File: src/rtl/wrs_pkg.sv
// rtl/wrs_pkg.sv - shared constants, state encoding and helpers for weighted_random_select
package wrs_pkg;

    localparam logic [15:0] LFSR_TAPS_16 = 16'hB400;
    localparam logic [23:0] LFSR_TAPS_24 = 24'hE10000;
    localparam logic [31:0] LFSR_TAPS_32 = 32'h80200003;

    typedef enum logic [1:0] {
        ST_IDLE    = 2'd0,
        ST_DRAW    = 2'd1,
        ST_PRESENT = 2'd2
    } wrs_state_e;

    function automatic int clog2(input int value);
        int result;
        int v;
        result = 0;
        v      = value - 1;
        while (v > 0) begin
            result++;
            v = v >> 1;
        end
        return result;
    endfunction

    function automatic logic [31:0] lfsr_taps(input int width);
        case (width)
            16:      return {16'h0, LFSR_TAPS_16};
            24:      return {8'h0, LFSR_TAPS_24};
            default: return LFSR_TAPS_32;
        endcase
    endfunction

endpackage

File: src/rtl/wrs_lfsr.sv
// rtl/wrs_lfsr.sv - right-shifting Galois LFSR with seed load and zero-seed guard
module wrs_lfsr
    import wrs_pkg::*;
#(
    parameter int WIDTH = 32
) (
    input  logic             in_clock,
    input  logic             in_reset,
    input  logic             in_seed_load,
    input  logic [WIDTH-1:0] in_seed,
    input  logic             in_step,
    output logic [WIDTH-1:0] out_state
);

    localparam logic [WIDTH-1:0] TAPS = WIDTH'(lfsr_taps(WIDTH));

    // The all-zero state is a lock-up point, so a zero seed is mapped to 1.
    always_ff @(posedge in_clock or negedge in_reset) begin
        if (!in_reset) begin
            out_state <= WIDTH'(1);
        end else if (in_seed_load) begin
            out_state <= (in_seed == '0) ? WIDTH'(1) : in_seed;
        end else if (in_step) begin
            out_state <= out_state[0] ? ((out_state >> 1) ^ TAPS) : (out_state >> 1);
        end
    end

endmodule

File: src/rtl/weighted_random_select.sv
// rtl/weighted_random_select.sv - weighted segment picker using LFSR rejection sampling
module weighted_random_select
    import wrs_pkg::*;
#(
    parameter  int NUM_SEG   = 4,
    parameter  int WEIGHT_W  = 8,
    parameter  int LFSR_W    = 32,
    parameter  int MAX_RETRY = 8,
    localparam int SEG_W     = (clog2(NUM_SEG) > 1) ? clog2(NUM_SEG) : 1,
    localparam int TOT_W     = WEIGHT_W + clog2(NUM_SEG),
    localparam int CNT_W     = clog2(MAX_RETRY + 1) + 1
) (
    input  logic                        in_clock,
    input  logic                        in_reset,
    input  logic                        in_enable,
    input  logic                        in_seed_load,
    input  logic [LFSR_W-1:0]           in_seed,
    input  logic [NUM_SEG*WEIGHT_W-1:0] in_weights,
    input  logic                        in_req_valid,
    output logic                        out_req_ready,
    output logic                        out_valid,
    input  logic                        in_ready,
    output logic [SEG_W-1:0]            out_segment_number,
    output logic                        out_error,
    output logic                        out_fallback,
    output logic [CNT_W-1:0]            out_draw_count
);

    wrs_state_e state, state_nxt;

    logic [NUM_SEG-1:0][TOT_W-1:0] prefix_c, prefix_r;
    logic [TOT_W-1:0]  total_c, total_r, mask_c, mask_r;
    logic [TOT_W-1:0]  cand, pick;
    logic [NUM_SEG-1:0] hit;
    logic [SEG_W-1:0]  seg_pick, seg_r;
    logic [CNT_W-1:0]  retry_r, draw_cnt_r;
    logic              err_r, fb_r, accept, last_try, accept_req;
    logic [LFSR_W-1:0] lfsr_q;
    logic              unused_lfsr_bits;

    for (genvar i = 0; i < NUM_SEG; i++) begin : g_prefix
        logic [TOT_W-1:0] psum;
        if (i == 0) begin : g_first
            assign psum = TOT_W'(in_weights[WEIGHT_W-1:0]);
        end else begin : g_rest
            assign psum = g_prefix[i-1].psum + TOT_W'(in_weights[i*WEIGHT_W +: WEIGHT_W]);
        end
        assign prefix_c[i] = psum;
    end

    assign total_c = prefix_c[NUM_SEG-1];

    // Smearing total-1 downward gives the next power of two minus one.
    always_comb begin
        mask_c = total_c - TOT_W'(1);
        for (int i = TOT_W - 2; i >= 0; i--) begin
            mask_c[i] = mask_c[i] | mask_c[i+1];
        end
        if (total_c <= TOT_W'(1)) begin
            mask_c = '0;
        end
    end

    wrs_lfsr #(.WIDTH(LFSR_W)) u_lfsr (
        .in_clock     (in_clock),
        .in_reset     (in_reset),
        .in_seed_load (in_seed_load),
        .in_seed      (in_seed),
        .in_step      (in_enable && (state == ST_DRAW)),
        .out_state    (lfsr_q)
    );

    assign unused_lfsr_bits = ^lfsr_q;

    assign cand       = lfsr_q[TOT_W-1:0] & mask_r;
    assign accept     = cand < total_r;
    assign pick       = accept ? cand : (cand - total_r);
    assign last_try   = (retry_r + CNT_W'(1)) == CNT_W'(MAX_RETRY);
    assign accept_req = in_req_valid && in_enable;

    for (genvar i = 0; i < NUM_SEG; i++) begin : g_search
        assign hit[i] = pick < prefix_r[i];
    end

    always_comb begin
        seg_pick = '0;
        for (int i = NUM_SEG - 1; i >= 0; i--) begin
            if (hit[i]) seg_pick = SEG_W'(i);
        end
    end

    always_ff @(posedge in_clock or negedge in_reset) begin
        if (!in_reset) state <= ST_IDLE;
        else           state <= state_nxt;
    end

    always_comb begin
        state_nxt = state;
        case (state)
            ST_IDLE:    if (accept_req) state_nxt = ST_DRAW;
            ST_DRAW:    if (in_enable && (total_r == '0 || accept || last_try)) state_nxt = ST_PRESENT;
            ST_PRESENT: if (in_ready) state_nxt = ST_IDLE;
            default:    state_nxt = ST_IDLE;
        endcase
    end

    always_ff @(posedge in_clock or negedge in_reset) begin
        if (!in_reset) begin
            prefix_r   <= '0;
            total_r    <= '0;
            mask_r     <= '0;
            retry_r    <= '0;
            draw_cnt_r <= '0;
            seg_r      <= '0;
            err_r      <= 1'b0;
            fb_r       <= 1'b0;
        end else begin
            case (state)
                ST_IDLE: if (accept_req) begin
                    prefix_r   <= prefix_c;
                    total_r    <= total_c;
                    mask_r     <= mask_c;
                    retry_r    <= '0;
                    draw_cnt_r <= '0;
                end
                ST_DRAW: if (in_enable) begin
                    if (total_r == '0) begin
                        err_r      <= 1'b1;
                        seg_r      <= '0;
                        draw_cnt_r <= '0;
                    end else begin
                        draw_cnt_r <= draw_cnt_r + CNT_W'(1);
                        if (accept) begin
                            seg_r <= seg_pick;
                        end else if (last_try) begin
                            seg_r <= seg_pick;
                            fb_r  <= 1'b1;
                        end else begin
                            retry_r <= retry_r + CNT_W'(1);
                        end
                    end
                end
                ST_PRESENT: if (in_ready) begin
                    err_r      <= 1'b0;
                    fb_r       <= 1'b0;
                    seg_r      <= '0;
                    draw_cnt_r <= '0;
                end
                default: ;
            endcase
        end
    end

    assign out_req_ready      = (state == ST_IDLE);
    assign out_valid          = (state == ST_PRESENT);
    assign out_segment_number = seg_r;
    assign out_error          = err_r;
    assign out_fallback       = fb_r;
    assign out_draw_count     = draw_cnt_r;

endmodule

File: config.mk
export PLATFORM = asap7
export DESIGN_NAME = weighted_random_select
export DESIGN_NICKNAME = d
export VERILOG_FILES = /design/src/rtl/wrs_pkg.sv /design/src/rtl/wrs_lfsr.sv /design/src/rtl/weighted_random_select.sv
export SDC_FILE = /design/constraint.sdc
export NUM_CORES = 1
export LEC_CHECK = 0
export BUFFER_PORTS_ARGS = -buffer_cell BUFx4_ASAP7_75t_R
export CAP_MARGIN = 20
export CORE_MARGIN = 2.5
export CORE_UTILIZATION = 61
export CORNER = BC
export CTS_CLUSTER_SIZE = 24
export DETAILED_ROUTE_END_ITERATION = 7
export PLACE_DENSITY = 0.84
export SLEW_MARGIN = 20
export SYNTH_ARGS = -nofsm -noshare
export SYNTH_HDL_FRONTEND = slang
export SYNTH_HIERARCHICAL = 1
export SYNTH_MINIMUM_KEEP_SIZE = 0
export SYNTH_SLANG_ARGS = --single-unit
File: constraint.sdc
# times in ps, capacitances in fF
create_clock -name in_clock -period 1405 [get_ports in_clock]
set_clock_uncertainty 20 [all_clocks]
set_input_delay 140.5 -clock in_clock [delete_from_list [all_inputs] [get_ports in_clock]]
set_output_delay 140.5 -clock in_clock [all_outputs]
set_load 2 [all_outputs]
After elaboration in Yosys (flattened, before gate mapping)
Cells that the tools add are included.

Bits of input ports: 70. Logic and storage cells: 106. Memories: 0. Bits in latches: 0. ROM bits: 0. Bits in registers: 96. Output and inout port bits: 11. Bits in writable memories: 0.

Multiplexer cells: 38. Bitwise gates (word level): 11. Shift operators: 0. Div/mod/pow operators: 0. Add/sub/neg operators: 7. Multiply operators: 0. Eq/ne operators: 13. $lt $le $gt $ge: 6. Reduce and logical (&&, ||, !) cells: 19.

Operator list (number): 32-bit two-way mux (4); 10-bit < comparator (4); 5-bit two-way mux (8); 32-bit zero test (1); 2-bit two-way mux (11); 10-bit two-way mux (2); 5-bit one-hot mux with 3 select lines (1); 4-bit AND reduction (3); 6-bit AND reduction (2); 10-bit by 8-bit adder with 10-bit output (1); 5-bit by 1-bit adder with 5-bit output, second input constant (2); 9-bit by 8-bit adder with 10-bit output (1); 10-bit bitwise AND (1); 10-bit by 1-bit less-or-equal comparator with 1-bit output, second input constant (1); 10-bit zero test (1); 10-bit by 8-bit < comparator with 1-bit output (1); 2-bit inequality test, second input constant (5); 5-bit one-hot mux with 2 select lines (1); 10-bit by 1-bit subtractor with 10-bit output, second input constant (1); 10-bit subtractor (1); 8-bit by 8-bit adder with 9-bit output (1); 1-bit OR (9); 2-bit by 1-bit inequality test with 1-bit output, second input constant (4); 1-bit two-way mux (7); other kinds (15) (21).

Longest topological paths before layout
Gate-level depths: netlist of the first run.

Word-level depth: 14. Mapped depth: 21. Gate-level depth less buffers: 20.

Modules after synthesis
Netlist of the first run, hierarchy kept.

Modules (own cells, without submodules): weighted_random_select (seq. area each 23.882 sq um, area each 78.834 sq um, instances 1, cells each 587); wrs_lfsr (seq. area each 12.131 sq um, area each 26.958 sq um, instances 1, cells each 192).

Least setup slack after synthesis of the first run
Ideal clock, no wire load.

Kind: input port to flip-flop. Start point: in in_weights[0]. End point: reg mask_r[1]. Setup slack: 749.9 ps. Setup time: 15.1 ps. Required time: 1369.9 ps. Arrival time: 620.0 ps. Buffers on the path: 0. Cell stages on the path: 20. Path through: AND2x2 > FAx1 > INVx1 > FAx1 > INVx1 > FAx1 > FAx1 > FAx1 > INVx1 > MAJx2 > MAJx2 > MAJx2 > INVx1 > MAJx2 > FAx1 > NOR2x1 > NAND2x2 > OAI21x1 > AO21x1 > NAND2x1.

Longest elaborated chain between the ends: 13. Elaborated cells on any way between the ends: 14. Classes of those cells: add/sub (4); order compare (1); mux (1); bitwise (8).

Ends and longest elaborated chain: start, declared (line weighted_random_select.sv:18) `input logic [NUM_SEG*WEIGHT_W-1:0] in_weights,`; 8-bit by 8-bit adder with 9-bit output * (line weighted_random_select.sv:46) `assign psum = g_prefix[i-1].psum + TOT_W'(in_weights[i*WEIGHT_W +: WEIGHT_W]);`; via g_prefix[1].psum[1] (line weighted_random_select.sv:42) `logic [TOT_W-1:0] psum;`; 9-bit by 8-bit adder with 10-bit output * (line weighted_random_select.sv:46); via g_prefix[2].psum[3] (line weighted_random_select.sv:42); 10-bit by 8-bit adder with 10-bit output * (line weighted_random_select.sv:46); via g_prefix[3].psum[8] (line weighted_random_select.sv:42); 10-bit by 1-bit subtractor with 10-bit output (line weighted_random_select.sv:55) `mask_c = total_c - TOT_W'(1);`; 1-bit OR (8 in series) (line weighted_random_select.sv:57) `mask_c[i] = mask_c[i] | mask_c[i+1];`; 10-bit two-way mux * (line weighted_random_select.sv:59) `if (total_c <= TOT_W'(1)) begin`; end signal, assigned (line weighted_random_select.sv:122) `mask_r <= mask_c;`; end, declared (line weighted_random_select.sv:32) `logic [TOT_W-1:0] total_c, total_r, mask_c, mask_r;`.

The timed path passes the listed nets; every way through them passes the cells marked *. A chain may end at the register's enable or synchronous reset.

Worst setup path after layout of the first run
Same ends and word-level chain as after synthesis.

==> key figures, run 1 <==
Detailed routing
  • Post-route antenna net violation count: 0
  • Initial DRC count: 218
  • Drt total wl: 2.09 mm
  • M3 WL post-DR: 1.02 mm
  • Vias: 7,476
  • Drt drc: 0
  • Routed length per instance: 2.03 um
  • Post-DR vias/cell: 7.27
  • WL M2: 763 um
  • Pre-antenna DRT Iters: 4
  • Routed wl M4: 226 um

Logic synthesis
  • Syn_area_per_cell: 0.136 sq um
  • Yosys warnings: 33
  • Asr flop ratio synth: 1.00
  • Area contributors post-synth: DFFASRHQNx1, NAND2x1, AO21x1
  • Area share of the largest cell type after synthesis: 0.340
  • Number of library cell types mapped by synthesis: 47
  • Most frequently used flop master after synthesis: DFFASRHQNx1
  • Synthesized flop and latch total: 95
  • Post-Synthesis Cells: 779
  • Sequential share of the synthesized area: 0.340
  • Mapped Area: 106 sq um
  • Area leader, netlist: DFFASRHQNx1

Setup path
  • Reg2reg setup slack: 891 ps
  • WP data arrival: 677 ps
  • Critical Path Fanout Max: 8
  • R2R Path Start: u_lfsr/out_state[0]
  • Type of destination of the critical path: register
  • Worst r2r dst: out_segment_number[1]
  • CP Data Required Time: 1420 ps
  • Critical path class: in2reg
  • Worst Reg-to-Reg Cells: 20
  • Startpoint Class: input port

Min path
  • WHS Path Cells: 1
  • Hold_sp: mask_r[0]
  • Tightest Hold Check Type: reg2reg
  • Hold endpoint: mask_r[0]

Pwr
  • Final total power: 730 uW
  • Peak VDD IR: 0.00169 V
  • Power Density: 6110 mW/mm^2
  • P_leak: 0.0665 uW

Place
  • Number of port buffers: 80
  • Post-DP HPWL: 1.62 mm
  • Final GP Congestion: 0.579
  • Placement Cell Area: 117 sq um

Cells and area
  • Share of layout cells above drive strength 1: 0.385
  • Fillers: 898
  • Most frequent cells in the layout: DFFASRHQNx1, TIEHIx1, INVx1, BUFx4, NAND2x1
  • Final instance area: 120 sq um
  • Area grow syn2layout: 13.0%
  • Antenna cells: 0
  • # nets final: 1,011

STA
  • RSZ-0062 raised after global routing: false
  • Setup TNS: 0 ps
  • Fmax: 1.51 GHz
  • Relative slew slack: 0.317
  • Worst-Margin Slew: 219 ps
  • Final setup fails: 0
  • Final Cycle Share: 0.472
  • Final Max Tran Viols: 0
  • Post-route minimum period: 663 ps
  • Final hold viol count: 0

CTS
  • Worst skew pair latency: 50 ps
  • Root Buffer: BUFx4
  • Total CTS buffers: 9
  • TritonCTS clock tree: built
  • CTS resizes: 0
  • CTS H-tree depth: 3
  • Clk sink count: 95
  • Cts hold-fix bufs: 0
  • Clock Path Buffers: 2
  • Clock Pin Slew Worst Setup and Hold Paths: 20 ps
  • Postcts setup bufs: 0

Floorplan
  • Die span in y: 18.2 um
  • Io pins: 81
  • Core Region: 170 sq um
  • Die W: 18.2 um
  • Row cnt: 48
  • Initial Utilization: 0.622
  • Die area: 330 sq um

Status
  • Status: finished clean

Global routing
  • Total GRT Usage: 0.0765
  • Global-route wire length before repair: 3.33 mm
  • M3 Track Usage GR: 0.153
  • M2 Resource Use GR: 0.175
  • M4 Use GR: 0.0204
  • Global routing's busiest layer: M2
  • Maximum number of pins on one net before global-route repair: 96
  • Overflow after GRT: 0
  • Vias in the first global route: 6,857

Job
  • Max Cap Viol: 0
-- metal layers --
| metal | vias up | share of wire |
|---|---|---|
| M7 | - | 0 |
| M6 | 0 | 0 |
| M5 | 4 | 0.039 |
| M4 | 53 | 0.11 |
| M3 | 452 | 0.49 |
| M2 | 4114 | 0.37 |
| M1 | 2853 | - |
-- flip-flops by register name (all words and copies together) (netlist names) --
| name | count |
|---|---|
| state | 2 |
| retry_r | 5 |
| out_fallback | 1 |
| total_r | 10 |
| out_draw_count | 5 |
| prefix_r | 27 |
| out_error | 1 |
| u_lfsr/out_state | 32 |
| out_segment_number | 2 |
| mask_r | 10 |
-- cell families after synthesis --
family / after synthesis / share of synthesized area
fa+ha+maj: 42 / 0.0611
simple gates: 216 / 0.186
flops: 95 / 0.340
xor+xnor: 52 / 0.0792
compound gates: 240 / 0.257
buf+inv: 132 / 0.0750
other cells: 2 / 0.000827
-- Yosys cell counts, types with 4 or more instances --
| library cell | n |
|---|---|
| OA211x2 | 40 |
| OA22x2 | 4 |
| AOI21x1 | 15 |
| AO32x1 | 11 |
| AND4x1 | 6 |
| AO22x1 | 5 |
| AND2x2 | 42 |
| OA21x2 | 26 |
| AND3x1 | 18 |
| OR3x1 | 16 |
| OAI21x1 | 14 |
| NOR2x1 | 29 |
| AOI22x1 | 5 |
| FAx1 | 13 |
| OR2x2 | 22 |
| XNOR2x2 | 33 |
| AO21x1 | 62 |
| BUFx12f | 4 |
| MAJx2 | 29 |
| XOR2x2 | 16 |
| DFFASRHQNx1 | 95 |
| AO211x2 | 4 |
| AO21x2 | 30 |
| OR4x1 | 8 |
| NAND2x1 | 64 |
| OAI22x1 | 6 |
| INVx1 | 93 |
| BUFx3 | 10 |
| BUFx2 | 21 |
| AO221x1 | 5 |
-- metrics by stage --
step	utilization	cells	hold WS (ps)	setup WS [ps]
2_1_floorplan	-	872	17.0	750
3_3_place_gp	0.690	1013	18.2	701
3_5_place_dp	0.690	1013	18.9	696
4_1_cts	0.703	1029	18.9	745
5_1_grt	0.703	1029	20.3	720
6_report	0.703	1029	19.0	742
-- power breakdown --
group	total (uW)	internal (uW)	switching, uW
clock network	71.1	35.6	35.5
registers	189	145	44.2
logic	470	243	227
total	730	424	306
-- worst max-delay path by stage --
stage	end	start	cells past startpoint	slack, ps
4_1_cts	mask_r[1]	in_weights[0]	21	745
3_3_place_gp	mask_r[1]	in_weights[0]	21	701
5_1_grt	mask_r[1]	in_weights[0]	21	720
3_5_place_dp	mask_r[1]	in_weights[0]	21	696
6_report	mask_r[1]	in_weights[0]	21	742
2_1_floorplan	mask_r[1]	in_weights[0]	20	750
-- final cells by class --
type	instances	area, sq um	area share
sequential	95	36.0	0.301
multi-input combinational	550	61.8	0.516
inverter	95	4.20	0.0351
tap	96	2.80	0.0234
tie	95	4.16	0.0347
timing repair buffer	82	8.34	0.0697
clock buffer	14	1.91	0.0160
clock inverter	2	0.408	0.00341
-- worst max-delay path, cell delays in order --
cell	delay (ps)
BUFx4	17
AND2x2	17
FAx1	26
INVx1	16
FAx1	20
INVx1	12
FAx1	29
FAx1	68
FAx1	42
INVx1	14
MAJx2	24
MAJx2	24
MAJx2	21
INVx1	7
MAJx2	19
FAx1	58
NOR2x1	31
NAND2x2	19
OAI21x1	26
AO21x1	31
NAND2x1	12
Note: power is estimated with default switching activity, not from simulation.
==> inputs of run 2 (changes only) <==
--- a/config.mk
+++ b/config.mk
@@ -5,6 +5,7 @@
 export SDC_FILE = /design/constraint.sdc
 export NUM_CORES = 1
 export LEC_CHECK = 0
+export ABC_AREA = 1
 export BUFFER_PORTS_ARGS = -buffer_cell BUFx4_ASAP7_75t_R
 export CAP_MARGIN = 20
 export CORE_MARGIN = 2.5
@@ -12,7 +13,7 @@
 export CORNER = BC
 export CTS_CLUSTER_SIZE = 24
 export DETAILED_ROUTE_END_ITERATION = 7
-export PLACE_DENSITY = 0.84
+export PLACE_DENSITY = 0.83
 export SLEW_MARGIN = 20
 export SYNTH_ARGS = -nofsm -noshare
 export SYNTH_HDL_FRONTEND = slang
==> constraint.sdc (replaced) <==
# times in ps, capacitances in fF
create_clock -name in_clock -period 630 [get_ports in_clock]
set_clock_uncertainty 20 [all_clocks]
set_input_delay 63 -clock in_clock [delete_from_list [all_inputs] [get_ports in_clock]]
set_output_delay 63 -clock in_clock [all_outputs]
set_load 2 [all_outputs]
==> key figures, run 2 <==
Pwr
  • P_leak: 0.0653 uW
  • Switching part of the total: 0.494
  • Logic pwr share: 0.697
  • Peak VDD IR: 0.00484 V
  • Final total power: 1770 uW
  • Reg power frac: 0.219
  • Internal power: 892 uW
  • Power Density: 13,800 mW/mm^2
  • Switching pwr: 873 uW
  • Clk network pwr share: 0.084

Logic synthesis
  • Yosys warnings: 33
  • Post-synth top cells: INVx1, NOR2x1, DFFASRHQNx1
  • Post-Synthesis Cells: 905
  • Sequential share of the synthesized area: 0.323
  • Asr flop ratio synth: 1.00
  • Mapped Area: 112 sq um
  • Top-count cell post-synth: INVx1
  • Area leader, netlist: DFFASRHQNx1
  • Syn_area_per_cell: 0.123 sq um
  • Synthesized flop and latch total: 95
  • Area contributors post-synth: DFFASRHQNx1, NOR2x1, INVx1
  • Number of library cell types mapped by synthesis: 44
  • Most frequently used flop master after synthesis: DFFASRHQNx1
  • Area share of the largest cell type after synthesis: 0.323

Detailed routing
  • Initial DRC count: 197
  • Post-DR vias/cell: 6.82
  • Routed length per instance: 1.90 um
  • Post-route antenna net violation count: 0
  • Drt total wl: 2.24 mm
  • Pre-antenna DRT Iters: 4
  • Vias: 8,017
  • Drt drc: 0

Min path
  • Hold_sp: in_seed[24]
  • Hold endpoint: u_lfsr/out_state[24]
  • Tightest Hold Check Type: in2reg
  • WHS Path Cells: 2

Global routing
  • Global-route wire length before repair: 3.64 mm
  • Overflow after GRT: 0
  • Total GRT Usage: 0.0802
  • Maximum number of pins on one net before global-route repair: 96
  • Vias in the first global route: 7,515

CTS
  • Clock Pin Slew Worst Setup and Hold Paths: 25 ps
  • Clk sink count: 95
  • Total CTS buffers: 9
  • Postcts setup bufs: 0
  • TritonCTS clock tree: built
  • Cts hold-fix bufs: 0
  • Clock Path Buffers: 2
  • Worst skew pair latency: 51 ps
  • Root Buffer: BUFx4
  • CTS resizes: 0
  • CTS H-tree depth: 3

Cells and area
  • Reg with most FFs: u_lfsr/out_state
  • Area grow syn2layout: 14.5%
  • Finished Core Util: 0.718
  • Most frequent cells in the layout: INVx1, NOR2x1, DFFASRHQNx1, TIEHIx1, BUFx4
  • Most common cell after layout, fill and taps aside: INVx1
  • Fillers: 959
  • Post-Layout Cell Count: 1,175
  • Share of layout cells above drive strength 1: 0.227
  • # nets final: 1,155
  • Biggest regs: u_lfsr/out_state (32), prefix_r (27)
  • Number of flip-flops in the largest register: 32
  • Antenna cells: 0

Floorplan
  • Die W: 18.5 um
  • Initial Utilization: 0.627
  • Row cnt: 49
  • Die span in y: 18.5 um
  • Core Region: 178 sq um
  • Io pins: 81
  • Die area: 343 sq um

STA
  • Fmax: 1.76 GHz
  • Relative slew slack: 0.360
  • Final Max Tran Viols: 0
  • Final setup fails: 0
  • Final Cycle Share: 0.901
  • RSZ-0062 raised after global routing: false
  • Post-route minimum period: 567 ps
  • Final hold viol count: 0
  • Min Hold Slack: 6.32 ps
  • Setup TNS: 0 ps
  • Worst-Margin Slew: 205 ps

Setup path
  • Startpoint Class: input port
  • Critical path class: in2reg
  • R2R Path Start: u_lfsr/out_state[0]
  • CP Data Required Time: 653 ps
  • Type of destination of the critical path: register
  • Critical Path Fanout Max: 5
  • Worst r2r dst: out_segment_number[0]
  • WP data arrival: 591 ps
  • Reg2reg setup slack: 193 ps
  • Worst Reg-to-Reg Cells: 24

Status
  • Status: finished clean

Place
  • Dpl cells: 1,159
  • Post-DP HPWL: 1.80 mm
  • Final GP Congestion: 0.564
  • Number of port buffers: 80

Job
  • Max Cap Viol: 0
==> run 2: worst max-delay path: stages <==
cell and delay [ps]:
BUFx4 18, NAND2x1 9, INVx1 10, FAx1 41, INVx1 16, FAx1 20
INVx1 12, FAx1 27, INVx1 17, NOR2x1 12, AOI21x1 8, AOI21x1 18
INVx2 13, AO21x1 21, FAx1 59, INVx1 22, AO21x1 19, OAI22x1 11
FAx1 54, NOR2x1 19, INVx1 11, OR4x1 27, AND2x2 23, INVx3 12
AO21x1 15, OAI21x1 8
==> run 2: power groups by stage <==
stage / clock (uW) / combinational, uW / sequential (uW)
floorplan: 0 / 1090 / 381
global placement: 0 / 1220 / 392
detailed placement: 0 / 1230 / 393
CTS: 148 / 1230 / 386
global route: 154 / 1290 / 392
finish: 148 / 1230 / 387
==> run 2: layer usage <==
metal / wire length [um] / GRT usage
M4: 263 / 0.0165
M5: 108 / 0.0299
M6: 0 / 0
M3: 1080 / 0.160
M7: 0 / 0
M2: 784 / 0.184
==> run 2: cell type report <==
cell class / count / area [sq um] / share of cell area
clock inverters: 6 / 1.50 / 0.0118
inverters: 180 / 8.08 / 0.0632
flip-flops and latches: 95 / 36.0 / 0.282
tie cells: 95 / 4.16 / 0.0325
clock buffers: 10 / 1.15 / 0.00901
well taps: 98 / 2.86 / 0.0224
repair buffers: 85 / 8.60 / 0.0673
multi-input cells: 606 / 65.4 / 0.512
==> run 2: kinds of logic (layout without fill, tap and decap cells) <==
group,Yosys count,in the layout,share of synthesized area
DFF,95,95,0.323
xor gates and xnor gates,36,36,0.0519
other,2,95,0.000784
adders and majority gates,20,20,0.0320
and+or+nand+nor,290,290,0.244
AOI/OAI and AO/OA,260,260,0.259
buffers and inverters,202,281,0.0902
==> run 2: stage by stage <==
step	area, sq um	worst slack [ps]
3_3_place_gp	125	23.7
3_5_place_dp	125	13.4
2_1_floorplan	116	71.3
5_1_grt	128	37.2
4_1_cts	128	65.8
6_report	128	62.5
==> run 2: worst max path at each step <==
| stage | end | depth (start not counted) | from |
|---|---|---|---|
| floorplan | mask_r[3] | 25 | in_weights[0] |
| global placement | mask_r[3] | 26 | in_weights[0] |
| detailed placement | mask_r[3] | 26 | in_weights[0] |
| CTS | mask_r[3] | 26 | in_weights[0] |
| global route | mask_r[3] | 26 | in_weights[0] |
| finish | mask_r[3] | 26 | in_weights[0] |
==> inputs of run 3 (changes only) <==
--- a/config.mk
+++ b/config.mk
@@ -9,11 +9,11 @@
 export BUFFER_PORTS_ARGS = -buffer_cell BUFx4_ASAP7_75t_R
 export CAP_MARGIN = 20
 export CORE_MARGIN = 2.5
-export CORE_UTILIZATION = 61
+export CORE_UTILIZATION = 55
 export CORNER = BC
 export CTS_CLUSTER_SIZE = 24
 export DETAILED_ROUTE_END_ITERATION = 7
-export PLACE_DENSITY = 0.83
+export PLACE_DENSITY = 0.79
 export SLEW_MARGIN = 20
 export SYNTH_ARGS = -nofsm -noshare
 export SYNTH_HDL_FRONTEND = slang
==> constraint.sdc (replaced) <==
# times in ps, capacitances in fF
create_clock -name in_clock -period 490 [get_ports in_clock]
set_clock_uncertainty 20 [all_clocks]
set_input_delay 49 -clock in_clock [delete_from_list [all_inputs] [get_ports in_clock]]
set_output_delay 49 -clock in_clock [all_outputs]
set_load 2 [all_outputs]
==> key figures, run 3 (same netlist as run 2, synthesis figures left out) <==
Floorplan
  • Die area: 370 sq um
  • Row cnt: 52
  • Initial Utilization: 0.560
  • Io pins: 81
  • Die W: 19.2 um
  • Die span in y: 19.2 um
  • Core Region: 199 sq um

Pwr
  • P_leak: 0.0714 uW
  • Power Density: 17,300 mW/mm^2
  • Peak VDD IR: 0.00518 V

Setup path
  • Critical Path Fanout Max: 3
  • CP Data Required Time: 515 ps
  • Type of destination of the critical path: register
  • Startpoint Class: input port
  • WP data arrival: 502 ps
  • Critical path class: in2reg

Cells and area
  • Sequential cell area: 36.0 sq um
  • Biggest regs: u_lfsr/out_state (32), prefix_r (27)
  • Most common cell after layout, fill and taps aside: INVx1
  • Fillers: 1,101
  • Share of layout cells above drive strength 1: 0.289
  • Finished Core Util: 0.675
  • Antenna cells: 0
  • # nets final: 1,245
  • Number of flip-flops in the largest register: 32
  • Area grow syn2layout: 20.7%
  • Reg with most FFs: u_lfsr/out_state
  • Multi-input gate area: 65.5 sq um
  • Most frequent cells in the layout: INVx1, NOR2x1, DFFASRHQNx1, TIEHIx1, BUFx4

Place
  • Post-DP HPWL: 1.84 mm
  • Final GP Congestion: 0.580
  • Post-Place Worst Slack: -53.4 ps
  • Number of port buffers: 80

STA
  • Final worst setup slack: 13.7 ps
  • Relative slew slack: 0.380
  • Final hold viol count: 0
  • Worst-Margin Slew: 198 ps
  • Setup TNS: 0 ps
  • Final Max Tran Viols: 0
  • Final Cycle Share: 0.972
  • Final setup fails: 0
  • Post-route minimum period: 476 ps
  • Fmax: 2.10 GHz

Detailed routing
  • Vias: 8,282
  • Drt total wl: 2.27 mm
  • Post-route antenna net violation count: 0
  • Routed length per instance: 1.79 um
  • Drt drc: 0
  • Post-DR vias/cell: 6.52
  • Pre-antenna DRT Iters: 4
  • Initial DRC count: 137

Min path
  • Tightest Hold Check Type: in2async

CTS
  • Worst skew pair latency: 50 ps
  • Clk sink count: 95
  • TritonCTS clock tree: built
  • Clock Path Buffers: 2
  • Clock Pin Slew Worst Setup and Hold Paths: 20 ps
  • CTS H-tree depth: 3
  • CTS resizes: 0
  • Root Buffer: BUFx4
  • Total CTS buffers: 9

Status
  • Status: finished clean

Global routing
  • Global-route wire length before repair: 3.66 mm
  • Overflow after GRT: 0
  • Vias in the first global route: 7,693
  • Maximum number of pins on one net before global-route repair: 96
  • Total GRT Usage: 0.0745

Job
  • Max Cap Viol: 0
run 3: changes by cell type in the layout (fill, tap and decap cells not counted), moves of 2 or more:
cell          change
BUFx6f            +2
BUFx2            +29
INVx4             +4
CKINVDCx6p67      -2
BUFx3            +61
INVx3             -2
run 3: final timing paths:
path	startpoint	end	slack [ps]	cells after the start
worst max-delay path	in_weights[0]	mask_r[2]	14	26
worst min-delay path	in_reset	out_draw_count[4]	6	1
worst max register to register	u_lfsr/out_state[0]	out_segment_number[0]	46	24
worst min register to register	mask_r[3]	mask_r[3]	19	1
max in group asynchronous	in_reset	u_lfsr/out_state[0]	376	1
min in group in_clock	in_weights[5]	prefix_r[5]	7	3
run 3: timing repair:
item / in CTS / in global routing
setup endpoints to repair: 4 / 7
endpoints found under the hold margin: 27 / 0
hold buffers: 27 / 0
setup buffers: 1 / 6
pin swaps: 1 / 9
run 3: power breakdown:
group / total, uW / internal [uW] / switching, uW / leakage, uW
Sequential: 497 / 410 / 87.2 / 0.0108
Combinational: 1670 / 735 / 934 / 0.0593
Clock: 170 / 68.1 / 102 / 0.00126
run 3: area by class of cell:
type                    instances  share of cell area
clock buffers                  12             0.00963
clock inverters                 4             0.00260
inverters                     180              0.0602
multi-input cells             606               0.487
flip-flops and latches         95               0.267
well taps                     104              0.0225
tie cells                      95              0.0309
repair buffers                175               0.120
run 3: per-layer routing:
metal  wire, um  GRT usage  vias to the layer above
M7            0          0                        -
M6            0          0                        0
M5           56     0.0162                        0
M4          250     0.0217                       37
M3         1150      0.156                      417
M2          819      0.166                     4518
M1            -          -                     3310
run 3: metrics by stage:
| step | cells | hold slack, ps | area, sq um | power (uW) |
|---|---|---|---|---|
| floorplan | 998 | 3.21 | 116 | 1890 |
| global placement | 1221 | 18.4 | 130 | 2140 |
| detailed placement | 1221 | 18.6 | 130 | 2150 |
| CTS | 1265 | 5.33 | 134 | 2330 |
| global route | 1271 | 4.84 | 135 | 2430 |
| finish | 1271 | 5.88 | 135 | 2340 |
run 3: worst max-delay path: stages:
cell and delay, ps:
BUFx4 18, NAND2x2 10, INVx2 6, FAx1 35
INVx1 16, FAx1 16, INVx1 13, FAx1 18
INVx1 16, NOR2x1 11, AOI21x1 11, AOI21x1 12
INVx2 7, AO21x1 16, FAx1 45, INVx1 13
AO21x1 20, OAI22x1 12, FAx1 46, NOR2x1 17
INVx1 10, OR4x2 35, NOR3x2 15, NAND3x2 10
OAI21x1 11, NAND2x1 7
